[src/rtl/if_stage.sv]
// if_stage: instruction-fetch stage of the 16-bit pipelined processor.
// Holds the PC, drives the instruction-memory address and loads the IF/ID
// pipeline register. Redirects come from decode (jump) and execute (taken
// branch); the hazard unit can stall or flush; a stop in decode halts fetch
// until reset.
// Optional performance counters are built when IF_PERF_CNT_EN is defined.
module if_stage #(
  parameter int unsigned           DATA_WIDTH = 16,
  parameter int unsigned           ADDR_WIDTH = 8,
  parameter int unsigned           IMM8_WIDTH = 8,
  parameter logic [DATA_WIDTH-1:0] NOP_INSTR  = 16'h0000
) (
  input  logic                  clk,
  input  logic                  rst,
  input  logic                  stall_IF_ID_i,
  input  logic                  flush_IF_ID_i,
  input  logic                  Jump_i,
  input  logic [IMM8_WIDTH-1:0] jumpAddr_i,
  input  logic                  BranchTaken_i,
  input  logic [ADDR_WIDTH-1:0] branchAddr_i,
  input  logic                  Stop_i,
  output logic [ADDR_WIDTH-1:0] instruction_mem_addr_o,
  input  logic [DATA_WIDTH-1:0] instruction_mem_rD_i,
  output logic [ADDR_WIDTH-1:0] PCD_o,
  output logic [DATA_WIDTH-1:0] instruction_D_o,
  output logic                  validD_o,
  output logic                  halted_o,
  output logic [15:0]           fetch_cnt_o,
  output logic [15:0]           bubble_cnt_o
);

  typedef enum logic {FETCH, HALT} state_t;

  state_t                state, state_next;
  logic [ADDR_WIDTH-1:0] pc, pc_next;
  logic                  load_valid;
  logic                  load_bubble;

  assign instruction_mem_addr_o = pc;
  assign halted_o               = (state == HALT);

  // Next-state, next-PC and IF/ID load selection.
  // Branch is tested before stall so a resolved branch is never lost;
  // halting is decided independently of the PC priority chain.
  always_comb begin
    state_next  = state;
    pc_next     = pc;
    load_valid  = 1'b0;
    load_bubble = 1'b0;
    case (state)
      FETCH: begin
        if (Stop_i && !BranchTaken_i && !stall_IF_ID_i) begin
          state_next = HALT;
        end
        if (BranchTaken_i) begin
          pc_next     = branchAddr_i;
          load_bubble = 1'b1;
        end else if (stall_IF_ID_i) begin
          pc_next = pc;
        end else if (Jump_i) begin
          pc_next     = ADDR_WIDTH'(jumpAddr_i);
          load_bubble = 1'b1;
        end else if (Stop_i) begin
          pc_next     = pc;
          load_bubble = 1'b1;
        end else begin
          pc_next    = pc + ADDR_WIDTH'(1);
          load_valid = !flush_IF_ID_i;
          load_bubble = flush_IF_ID_i;
        end
      end
      HALT: begin
        load_bubble = 1'b1;
      end
      default: begin
        state_next = FETCH;
      end
    endcase
  end

  // State and program-counter registers.
  always_ff @(posedge clk or negedge rst) begin
    if (!rst) begin
      state <= FETCH;
      pc    <= '0;
    end else begin
      state <= state_next;
      pc    <= pc_next;
    end
  end

  // IF/ID pipeline register; holds when neither a valid nor a bubble load occurs.
  always_ff @(posedge clk or negedge rst) begin
    if (!rst) begin
      PCD_o           <= '0;
      instruction_D_o <= NOP_INSTR;
      validD_o        <= 1'b0;
    end else if (load_valid) begin
      PCD_o           <= pc;
      instruction_D_o <= instruction_mem_rD_i;
      validD_o        <= 1'b1;
    end else if (load_bubble) begin
      PCD_o           <= '0;
      instruction_D_o <= NOP_INSTR;
      validD_o        <= 1'b0;
    end
  end

`ifdef IF_PERF_CNT_EN
  logic [15:0] fetch_cnt, bubble_cnt;

  // Saturating counters of valid and bubble IF/ID loads.
  always_ff @(posedge clk or negedge rst) begin
    if (!rst) begin
      fetch_cnt  <= '0;
      bubble_cnt <= '0;
    end else begin
      if (load_valid && (fetch_cnt != '1)) begin
        fetch_cnt <= fetch_cnt + 16'd1;
      end
      if (load_bubble && (bubble_cnt != '1)) begin
        bubble_cnt <= bubble_cnt + 16'd1;
      end
    end
  end

  assign fetch_cnt_o  = fetch_cnt;
  assign bubble_cnt_o = bubble_cnt;
`else
  assign fetch_cnt_o  = '0;
  assign bubble_cnt_o = '0;
`endif

endmodule

[config.mk]
export PLATFORM = asap7
export DESIGN_NAME = if_stage
export DESIGN_NICKNAME = d
export VERILOG_FILES = /design/src/rtl/if_stage.sv
export SDC_FILE = /design/constraint.sdc
export NUM_CORES = 1
export LEC_CHECK = 0
export BUFFER_PORTS_ARGS = -buffer_cell BUFx2_ASAP7_75t_R
export CAP_MARGIN = 20
export CORE_MARGIN = 1
export CORE_UTILIZATION = 43
export CORNER = BC
export DETAILED_ROUTE_END_ITERATION = 8
export MAX_ROUTING_LAYER = M5
export PLACE_DENSITY = 0.81
export SYNTH_ARGS = -nofsm -noshare
export SYNTH_HDL_FRONTEND = slang
export SYNTH_SLANG_ARGS = --single-unit
[constraint.sdc]
# times in ps, capacitances in fF
create_clock -name clk -period 162 [get_ports clk]
set_input_delay 32.4 -clock clk [delete_from_list [all_inputs] [get_ports clk]]
set_output_delay 32.4 -clock clk [all_outputs]
set_load 3 [all_outputs]
==> qor.yml, run 1 <==
status: "complete, but fails checks"
violations: "negative setup slack"
final_nets: 375
maxSlewViolCount: 0
final_cells: 395
cp-start-kind: "flop"
initial_core_util_pct: 44.4
num_rows: 29
synth_seq_cells: 34
syn_inst: 202
m2_length_um: 222
yosysTopAreaCell: "DFFASRHQNx1"
hpwl_um: 504
path_depth: 5
cts.root.buffer_cell: "BUFx2"
crit_buf_inv: 1
reg2regPathDepth: 5
yosysWarnings: 1
final_core_util_pct: 60.8
dpl_cell_area_sq_um: 35.4
synth_top_area_share_pct: 46.4
clk_latency_ps: 38
maxCapViolCount: 0
detailroute.via_count: 2235
area_delta_synth_final_pct: 37.0
hold_viol_final: 0
wl_per_cell_um: 1.61
clk_path_buf_depth: 2
cts_buffers: 5
power_density_nw_per_um2: 23300
power.leakage_nw: 17.3
grt_pass1_wl_mm: 1.00
ios: 105
worstHoldPathType: "input pin to flop"
period_share_pct: 102
regToRegStartpoint: "instruction_mem_addr_o[1]"
htree_levels: 2
path_delay_family: "simple AND/OR/NAND/NOR gates"
drive_above_1_share_pct: 42.1
hold_slack_ps: 3.27
die_w_um: 10.0
diodes: 0
fmax_ghz: 6.02
finalSetupViolCount: 4
syn-mean-instance-area_sq_um: 0.137
async_reset_ff_share_pct: 100
dp_slack_ps: 5.83
port_buffers: 72
die_h_um: 10.0
cts_tree: "done"
critPathArrivalTime_ps: 191
slowest_stage: "DFFASRHQNx1"
finalCriticalPeriod_ps: 166
grt.overflow.total: 0
synth_seq_area_share_pct: 46.4
cp.required_ps: 187
slowest_delay_ps: 47
dieArea_sq_um: 101
grt_pass1_vias: 2179
route.detailed.drc: 0
synth_area_leaders: "DFFASRHQNx1, AO22x1, BUFx2"
p_total_uw: 885
core-area_sq_um: 62.6
netlist_area_sq_um: 27.8
grt_max_degree: 35
setup-tns-final_ps: -10.8
gp_congestion: 0.579
worstReg2RegEnd: "instruction_mem_addr_o[6]"
fin_area_sq_um: 38.1
drtAntennaViolNets: 0
fillers: 348
relSlewSlack_pct: 63.7
cts.clk_slew.worst_paths_ps: 27
cp_max_fo: 4
fin_skew_ps: 2.99
drt_first_pass_iters: 4
synthFlopType: "DFFASRHQNx1"
drt-total-wl_um: 636
fin_ws_ps: -3.98
synth_commonest_cells: "BUFx2, INVx1, DFFASRHQNx1, AO22x1, AO21x1"
hold_depth: 2
wl_m4_um: 62
hold-path-endpoint: "instruction_D_o[6]"
synth_cell_types: 28
rrSetupSlack_ps: -4
path_class: "flop to flop"
worstPathCellList: "BUFx3, OR5x1, OA21x2, OR3x1, AOI221x1"
peakVddDrop_mv: 7.20
rsz0062_at_grt: "yes"
clkSinkCount: 34
drtIter0Drc: 63
via_per_inst: 5.66
wl_m3_um: 285
grt_usage_pct: 10.2
post-place-cells: 366
end_kind: "flop"
hp-start: "instruction_mem_rD_i[6]"
worst_pin_slew_ps: 116
area by class of cell:
| type | instances | area (sq um) | area share (%) |
|---|---|---|---|
| Tie cell | 66 | 2.89 | 7.59 |
| Multi-Input combinational cell | 87 | 9.99 | 26.2 |
| Clock buffer | 5 | 0.365 | 0.958 |
| Tap cell | 58 | 1.69 | 4.44 |
| Clock inverter | 3 | 0.248 | 0.651 |
| Sequential cell | 34 | 12.9 | 33.9 |
| Inverter | 37 | 1.71 | 4.48 |
| Timing Repair Buffer | 105 | 8.28 | 21.8 |
how the worst max path moves through the flow:
| stage | from | end | slack (ps) |
|---|---|---|---|
| after global routing | instruction_mem_addr_o[1] | instruction_mem_addr_o[6] | -7 |
| final | instruction_mem_addr_o[1] | instruction_mem_addr_o[6] | -4 |
| after detailed placement | instruction_mem_addr_o[3] | instruction_mem_addr_o[6] | 6 |
| after global placement | instruction_mem_addr_o[3] | instruction_mem_addr_o[6] | 9 |
| after floorplan | instruction_mem_addr_o[0] | instruction_mem_addr_o[6] | 0.5 |
| after CTS | instruction_mem_addr_o[1] | instruction_mem_addr_o[6] | -3 |
registers in the layout (all words and copies together) (netlist names):
signal,flops
instruction_mem_addr_o,8
halted_o,1
instruction_D_o,16
PCD_o,8
validD_o,1
layer usage:
metal	up-vias	global-route usage [%]	share of wire, %
M7	-	-	0
M1	848	-	-
M4	68	2.65	9.7
M3	181	14.8	45
M2	1138	16.2	35
M5	0	5.02	10
M6	0	-	0
kinds of logic (layout without fill, tap and decap cells):
family / Yosys count / in the layout / synth area share (%)
buffers and inverters: 79 / 150 / 17.5
AOI/OAI and AO/OA: 58 / 58 / 25.8
DFF: 34 / 34 / 46.4
and+or+nand+nor: 27 / 27 / 8.82
other: 2 / 66 / 0.315
xor gates and xnor gates: 2 / 2 / 1.15
power by group:
part	switching (mW)	total, mW	internal [mW]
logic	0.210	0.428	0.217
clock network	0.120	0.174	0.0540
registers	0.0260	0.283	0.257
layout by cell type, fill, tap and decap left out, drive strengths merged, types with 3 or more instances in the layout:
cell,n
TIEHI,34
OR2,6
OA211,6
OA21,5
AND2,3
TIELO,32
AO21,10
DFFASRHQN,34
INV,40
BUF,110
AO221,3
AO22,27
OR3,4
NOR2,4
NAND2,3
timing repair:
item	4_1_cts	5_1_grt
hold buffers	0	15
hold endpoints to repair	0	15
endpoints found under the setup margin	4	10
resized for setup	9	7
cloned	0	0
pin swaps	1	0
setup buffers	5	1
No activity file was read; power rests on OpenSTA's default activity.
==> inputs of run 2 (changes only) <==
--- a/config.mk
+++ b/config.mk
@@ -8,11 +8,11 @@
 export BUFFER_PORTS_ARGS = -buffer_cell BUFx2_ASAP7_75t_R
 export CAP_MARGIN = 20
 export CORE_MARGIN = 1
-export CORE_UTILIZATION = 43
+export CORE_UTILIZATION = 48
 export CORNER = BC
 export DETAILED_ROUTE_END_ITERATION = 8
 export MAX_ROUTING_LAYER = M5
-export PLACE_DENSITY = 0.81
+export PLACE_DENSITY = 0.85
 export SYNTH_ARGS = -nofsm -noshare
 export SYNTH_HDL_FRONTEND = slang
 export SYNTH_SLANG_ARGS = --single-unit
==> constraint.sdc (replaced) <==
# times in ps, capacitances in fF
create_clock -name clk -period 160 [get_ports clk]
set_input_delay 32 -clock clk [delete_from_list [all_inputs] [get_ports clk]]
set_output_delay 32 -clock clk [all_outputs]
set_load 3 [all_outputs]
==> run 2 against run 1 <==
Compared with the run above: the flow still finishes with violations (negative setup slack); combinational power grew 1%; hold slack lost 0.74 ps; sequential share of layout area grew 0.34 points; non-clock buffer count shrank 8; largest power group unchanged; via count grew 1.3%; power grew 7.5%; first-iteration DRC count shrank 7.9%; cell count shrank 3.0%; worst setup slack lost 0.93 ps.
==> qor.yml, run 2 (synthesized netlist as in run 1, its figures left out) <==
status: "complete, but fails checks"
violations: "negative setup slack"
maxCapViolCount: 0
fin_area_sq_um: 37.7
die_w_um: 9.61
end_kind: "flop"
dpl_cell_area_sq_um: 35.3
final_nets: 367
grt_pass1_vias: 2100
clk_latency_ps: 39
drtIter0Drc: 58
detailroute.via_count: 2265
internal-power_uw: 600
ios: 105
use_m3_pct: 16.8
final_common_cell: "BUFx2"
grt_pass1_wl_um: 999
maxSlewViolCount: 0
reg2regPathDepth: 5
area_delta_synth_final_pct: 35.6
fin_skew_ps: 3.82
finalCriticalPeriod_ps: 165
m2_usage_pct: 18.8
htree_levels: 2
relSlewSlack_pct: 62.9
switching_power_uw: 352
port_buffers: 72
via_per_inst: 5.91
top_register: "instruction_D_o"
drt_first_pass_iters: 4
power_frac_clock_pct: 24.3
core-area_sq_um: 55.1
power.leakage_nw: 17.4
dieArea_sq_um: 92.3
hold_viol_final: 0
fmax_ghz: 6.06
diodes: 0
cts.root.buffer_cell: "BUFx2"
cp-start-kind: "flop"
num_rows: 27
power_density_nw_per_um2: 25300
drt-total-wl_um: 657
grt.overflow.total: 0
route.detailed.drc: 0
critPathArrivalTime_ps: 200
period_share_pct: 103
cts.clk_slew.worst_paths_ps: 25
peakVddDrop_mv: 6.80
drtAntennaViolNets: 0
drive_above_1_share_pct: 40.7
wl_m4_um: 66
hpwl_um: 511
grt_usage_pct: 11.5
power_frac_seq_pct: 30.2
clk_path_buf_depth: 2
wl_m3_um: 304
gp_congestion: 0.572
m2_length_um: 221
rsz0062_at_grt: "yes"
switching_share_pct: 36.9
hold_depth: 2
clkSinkCount: 34
wl_per_cell_um: 1.72
grt.busiest_layer: "M2"
initial_core_util_pct: 50.4
die_h_um: 9.61
cp_max_fo: 4
setup-tns-final_ps: -18.4
fin_ws_ps: -4.91
finalSetupViolCount: 6
cts_tree: "done"
path_class: "flop to flop"
use_m4_pct: 2.55
final_cell_mix: "BUFx2, DFFASRHQNx1, TIEHIx1"
largest_reg_flops: 16
cp.required_ps: 195
p_comb_share_pct: 45.6
cts_buffers: 5
grt_max_degree: 35
worst_pin_slew_ps: 119
worstHoldPathType: "input pin to flop"
==> run 2: cell count changes in the layout (fill, tap and decap cells not counted), sizes merged <==
cell	previous run	this run
INV	40	38
BUF	110	104
==> run 2: path summary, 6_finish.rpt <==
| path | slack (ps) | from | to |
|---|---|---|---|
| worst max-delay path | -5 | instruction_mem_addr_o[1] | instruction_mem_addr_o[7] |
| worst min-delay path | 3 | instruction_mem_rD_i[4] | instruction_D_o[4] |
| worst max register to register | -5 | instruction_mem_addr_o[1] | instruction_mem_addr_o[7] |
| worst min register to register | 49 | validD_o | validD_o |
| max in group asynchronous | 124 | rst | PCD_o[4] |
| min in group asynchronous | 5 | rst | instruction_mem_addr_o[2] |
==> run 2: per-layer routing <==
metal / up-vias / part of all wire, %
M6: 0 / 0
M7: - / 0
M1: 832 / -
M4: 70 / 10
M3: 186 / 46
M5: 0 / 9.7
M2: 1177 / 34
==> run 2: stage by stage <==
stage	power [mW]	util (%)	std cells	hold WS, ps	setup slack [ps]
finish	0.952	68.4	383	2.53	-4.91
global route	0.980	68.4	383	0.242	-6.68
CTS	0.917	66.7	373	1.32	-3.38
detailed placement	0.642	64.0	361	45.7	4.94
global placement	0.637	64.0	361	45.4	6.84
floorplan	0.549	-	266	15.1	-1.04
==> run 2: final cells by class <==
class | instances | area, sq um
clock buffer | 7 | 0.773
clock inverter | 1 | 0.0875
fill | 317 | 17.4
inverter | 37 | 1.71
multi-input combinational | 87 | 9.93
sequential | 34 | 12.9
tap | 54 | 1.57
tie | 66 | 2.89
timing repair buffer | 97 | 7.83
==> run 2: power groups by stage <==
stage	clock network [mW]	logic, mW	registers (mW)
after floorplan	0	0.251	0.298
after global placement	0	0.340	0.297
after detailed placement	0	0.343	0.299
after CTS	0.231	0.396	0.290
after global routing	0.244	0.446	0.289
final	0.231	0.434	0.287
==> run 2: critical path: stages (launching register included) <==
cell and delay, ps:
DFFASRHQNx1 47, BUFx3 17, OR5x1 36, OR2x2 21, AO221x1 19, AO32x1 21
==> run 2: repair_timing <==
action                                 CTS  global route
endpoints found under the hold margin    0             8
setup endpoints to repair                4            11
setup buffers                            4             2
gates resized for setup                 12             4
hold buffers                             0             8
pin swaps                                1             2
==> inputs of run 3 (changes only) <==
--- a/config.mk
+++ b/config.mk
@@ -11,7 +11,6 @@
 export CORE_UTILIZATION = 48
 export CORNER = BC
 export DETAILED_ROUTE_END_ITERATION = 8
-export MAX_ROUTING_LAYER = M5
 export PLACE_DENSITY = 0.85
 export SYNTH_ARGS = -nofsm -noshare
 export SYNTH_HDL_FRONTEND = slang
==> run 3 against run 2 <==
Compared with the run above: the run still ends with negative setup slack unresolved; via count up 0.22%; combinational power fell by 5.5%; highest routed layer unchanged; die area unchanged; critical endpoint is now instruction_mem_addr_o[6]; clock skew shrank 0.76 ps; first-iteration DRC count is 24% lower; global-route usage down 2.7 points; core utilization shrank 1.7 points; wire length shrank 2.1%; sequential share of layout area grew 0.90 points; critical path depth unchanged.
==> qor.yml, run 3 (synthesized netlist as in run 1, its figures left out) <==
status: "complete, but fails checks"
violations: "negative setup slack"
grt_pass1_wl_mm: 1.01
grt.overflow.total: 0
m2_length_um: 202
path_delay_family: "simple AND/OR/NAND/NOR gates"
cp.required_ps: 185
critPathArrivalTime_ps: 190
wl_m4_um: 85
drive_above_1_share_pct: 38.9
switching_power_uw: 342
fillers: 302
num_rows: 27
final_cell_mix: "BUFx2, INVx1, DFFASRHQNx1, TIEHIx1, TIELOx1"
area_delta_synth_final_pct: 32.2
diodes: 0
htree_levels: 2
fin_skew_ps: 3.06
slowest_delay_ps: 46
internal-power_uw: 526
path_class: "flop to flop"
ios: 105
grt_pass1_vias: 2196
drtAntennaViolNets: 0
top_register: "instruction_D_o"
wl_per_cell_um: 1.71
dieArea_sq_um: 92.3
dp_slack_ps: 4.77
slowest_stage: "DFFASRHQNx1"
power_density_nw_per_um2: 23600
power_frac_clock_pct: 19.4
fmax_ghz: 6.06
initial_core_util_pct: 50.4
maxCapViolCount: 0
end_kind: "flop"
route.detailed.drc: 0
hpwl_um: 502
grt_max_degree: 35
via_per_inst: 6.05
final_common_cell: "BUFx2"
drtIter0Drc: 44
cts.root.buffer_cell: "BUFx2"
detailroute.via_count: 2270
finalCriticalPeriod_ps: 165
port_buffers: 72
die_w_um: 9.61
cts.clk_slew.worst_paths_ps: 24
cp-start-kind: "flop"
cp_max_fo: 4
maxSlewViolCount: 0
grt_usage_pct: 8.81
core-area_sq_um: 55.1
power_frac_seq_pct: 33.4
period_share_pct: 103
power.leakage_nw: 16.6
clk_path_buf_depth: 2
clkSinkCount: 34
drt_first_pass_iters: 3
drt-total-wl_um: 643
worst_pin_slew_ps: 112
peakVddDrop_mv: 6.47
gp_congestion: 0.529
wl_m3_um: 293
final_core_util_pct: 66.6
die_h_um: 9.61
switching_share_pct: 39.4
cts_buffers: 5
relSlewSlack_pct: 65.1
crit_buf_inv: 1
largest_reg_flops: 16
worstHoldPathType: "input pin to flop"
clk_latency_ps: 37
p_comb_share_pct: 47.2
cts_hold_buf: 0
cts_tree: "done"
worstPathCellList: "BUFx3, OR5x1, OA21x2, OR3x1, AOI221x1"
final_nets: 359
fin_ws_ps: -5.13
finalSetupViolCount: 5
rsz0062_at_grt: "yes"
hold_viol_final: 0
run 3: changes by cell type in the layout (fill, tap and decap cells not counted):
| cell | previous run | this run |
|---|---|---|
| BUFx12 | 1 | 0 |
| BUFx2 | 82 | 76 |
| BUFx3 | 12 | 14 |
| BUFx4f | 0 | 1 |
| BUFx6f | 8 | 5 |
| BUFx8 | 1 | 0 |
| INVx1 | 33 | 35 |
| INVx2 | 2 | 0 |
| NOR2x1 | 4 | 3 |
| NOR2x2 | 0 | 1 |
run 3: worst paths after layout:
check | startpoint | endpoint | slack (ps) | cells past startpoint
min in group asynchronous | rst | instruction_mem_addr_o[1] | 9 | 1
worst min register to register | validD_o | validD_o | 48 | 2
worst max-delay path | instruction_mem_addr_o[1] | instruction_mem_addr_o[6] | -5 | 5
max in group asynchronous | rst | PCD_o[3] | 127 | 1
worst max register to register | instruction_mem_addr_o[1] | instruction_mem_addr_o[6] | -5 | 5
worst min-delay path | instruction_mem_rD_i[13] | instruction_D_o[13] | 3 | 2
run 3: power groups by stage:
stage               clock network (mW)  logic, mW  registers [mW]
floorplan                            0      0.251           0.298
global placement                     0      0.339           0.297
detailed placement                   0      0.343           0.298
CTS                              0.169      0.379           0.289
global route                     0.180      0.422           0.291
finish                           0.168      0.410           0.290
run 3: cell type report:
cell class              instances  area (sq um)  area share, %
flip-flops and latches         34          12.9           35.1
multi-input cells              87          9.99           27.2
repair buffers                 89          7.10           19.3
tie cells                      66          2.89           7.86
inverters                      37          1.69           4.61
well taps                      54          1.57           4.29
clock buffers                   7         0.510           1.39
clock inverters                 1        0.0729          0.199
run 3: per-stage QoR:
step | std cells | cell area [sq um] | power (mW) | hold WS [ps] | setup TNS, ps
3_3_place_gp | 361 | 35.3 | 0.636 | 45.4 | 0
2_1_floorplan | 266 | 30.6 | 0.549 | 15.1 | -1.94
5_1_grt | 375 | 36.7 | 0.894 | 0.310 | -35.4
3_5_place_dp | 361 | 35.3 | 0.640 | 45.7 | 0
4_1_cts | 374 | 36.4 | 0.837 | 2.33 | -2.52
6_report | 375 | 36.7 | 0.868 | 2.76 | -17.8
run 3: layer usage:
metal | GRT usage [%] | up-vias | part of all wire (%)
M1 | - | 816 | -
M2 | 17.3 | 1183 | 31
M3 | 17.1 | 196 | 46
M4 | 3.83 | 75 | 13
M5 | 5.29 | 0 | 9.5
M6 | 0 | 0 | 0
M7 | 0 | - | 0
run 3: timing repair:
item	4_1_cts	5_1_grt
setup buffers	5	1
setup endpoints to repair	4	9
resized for setup	4	8
pin swaps	1	3
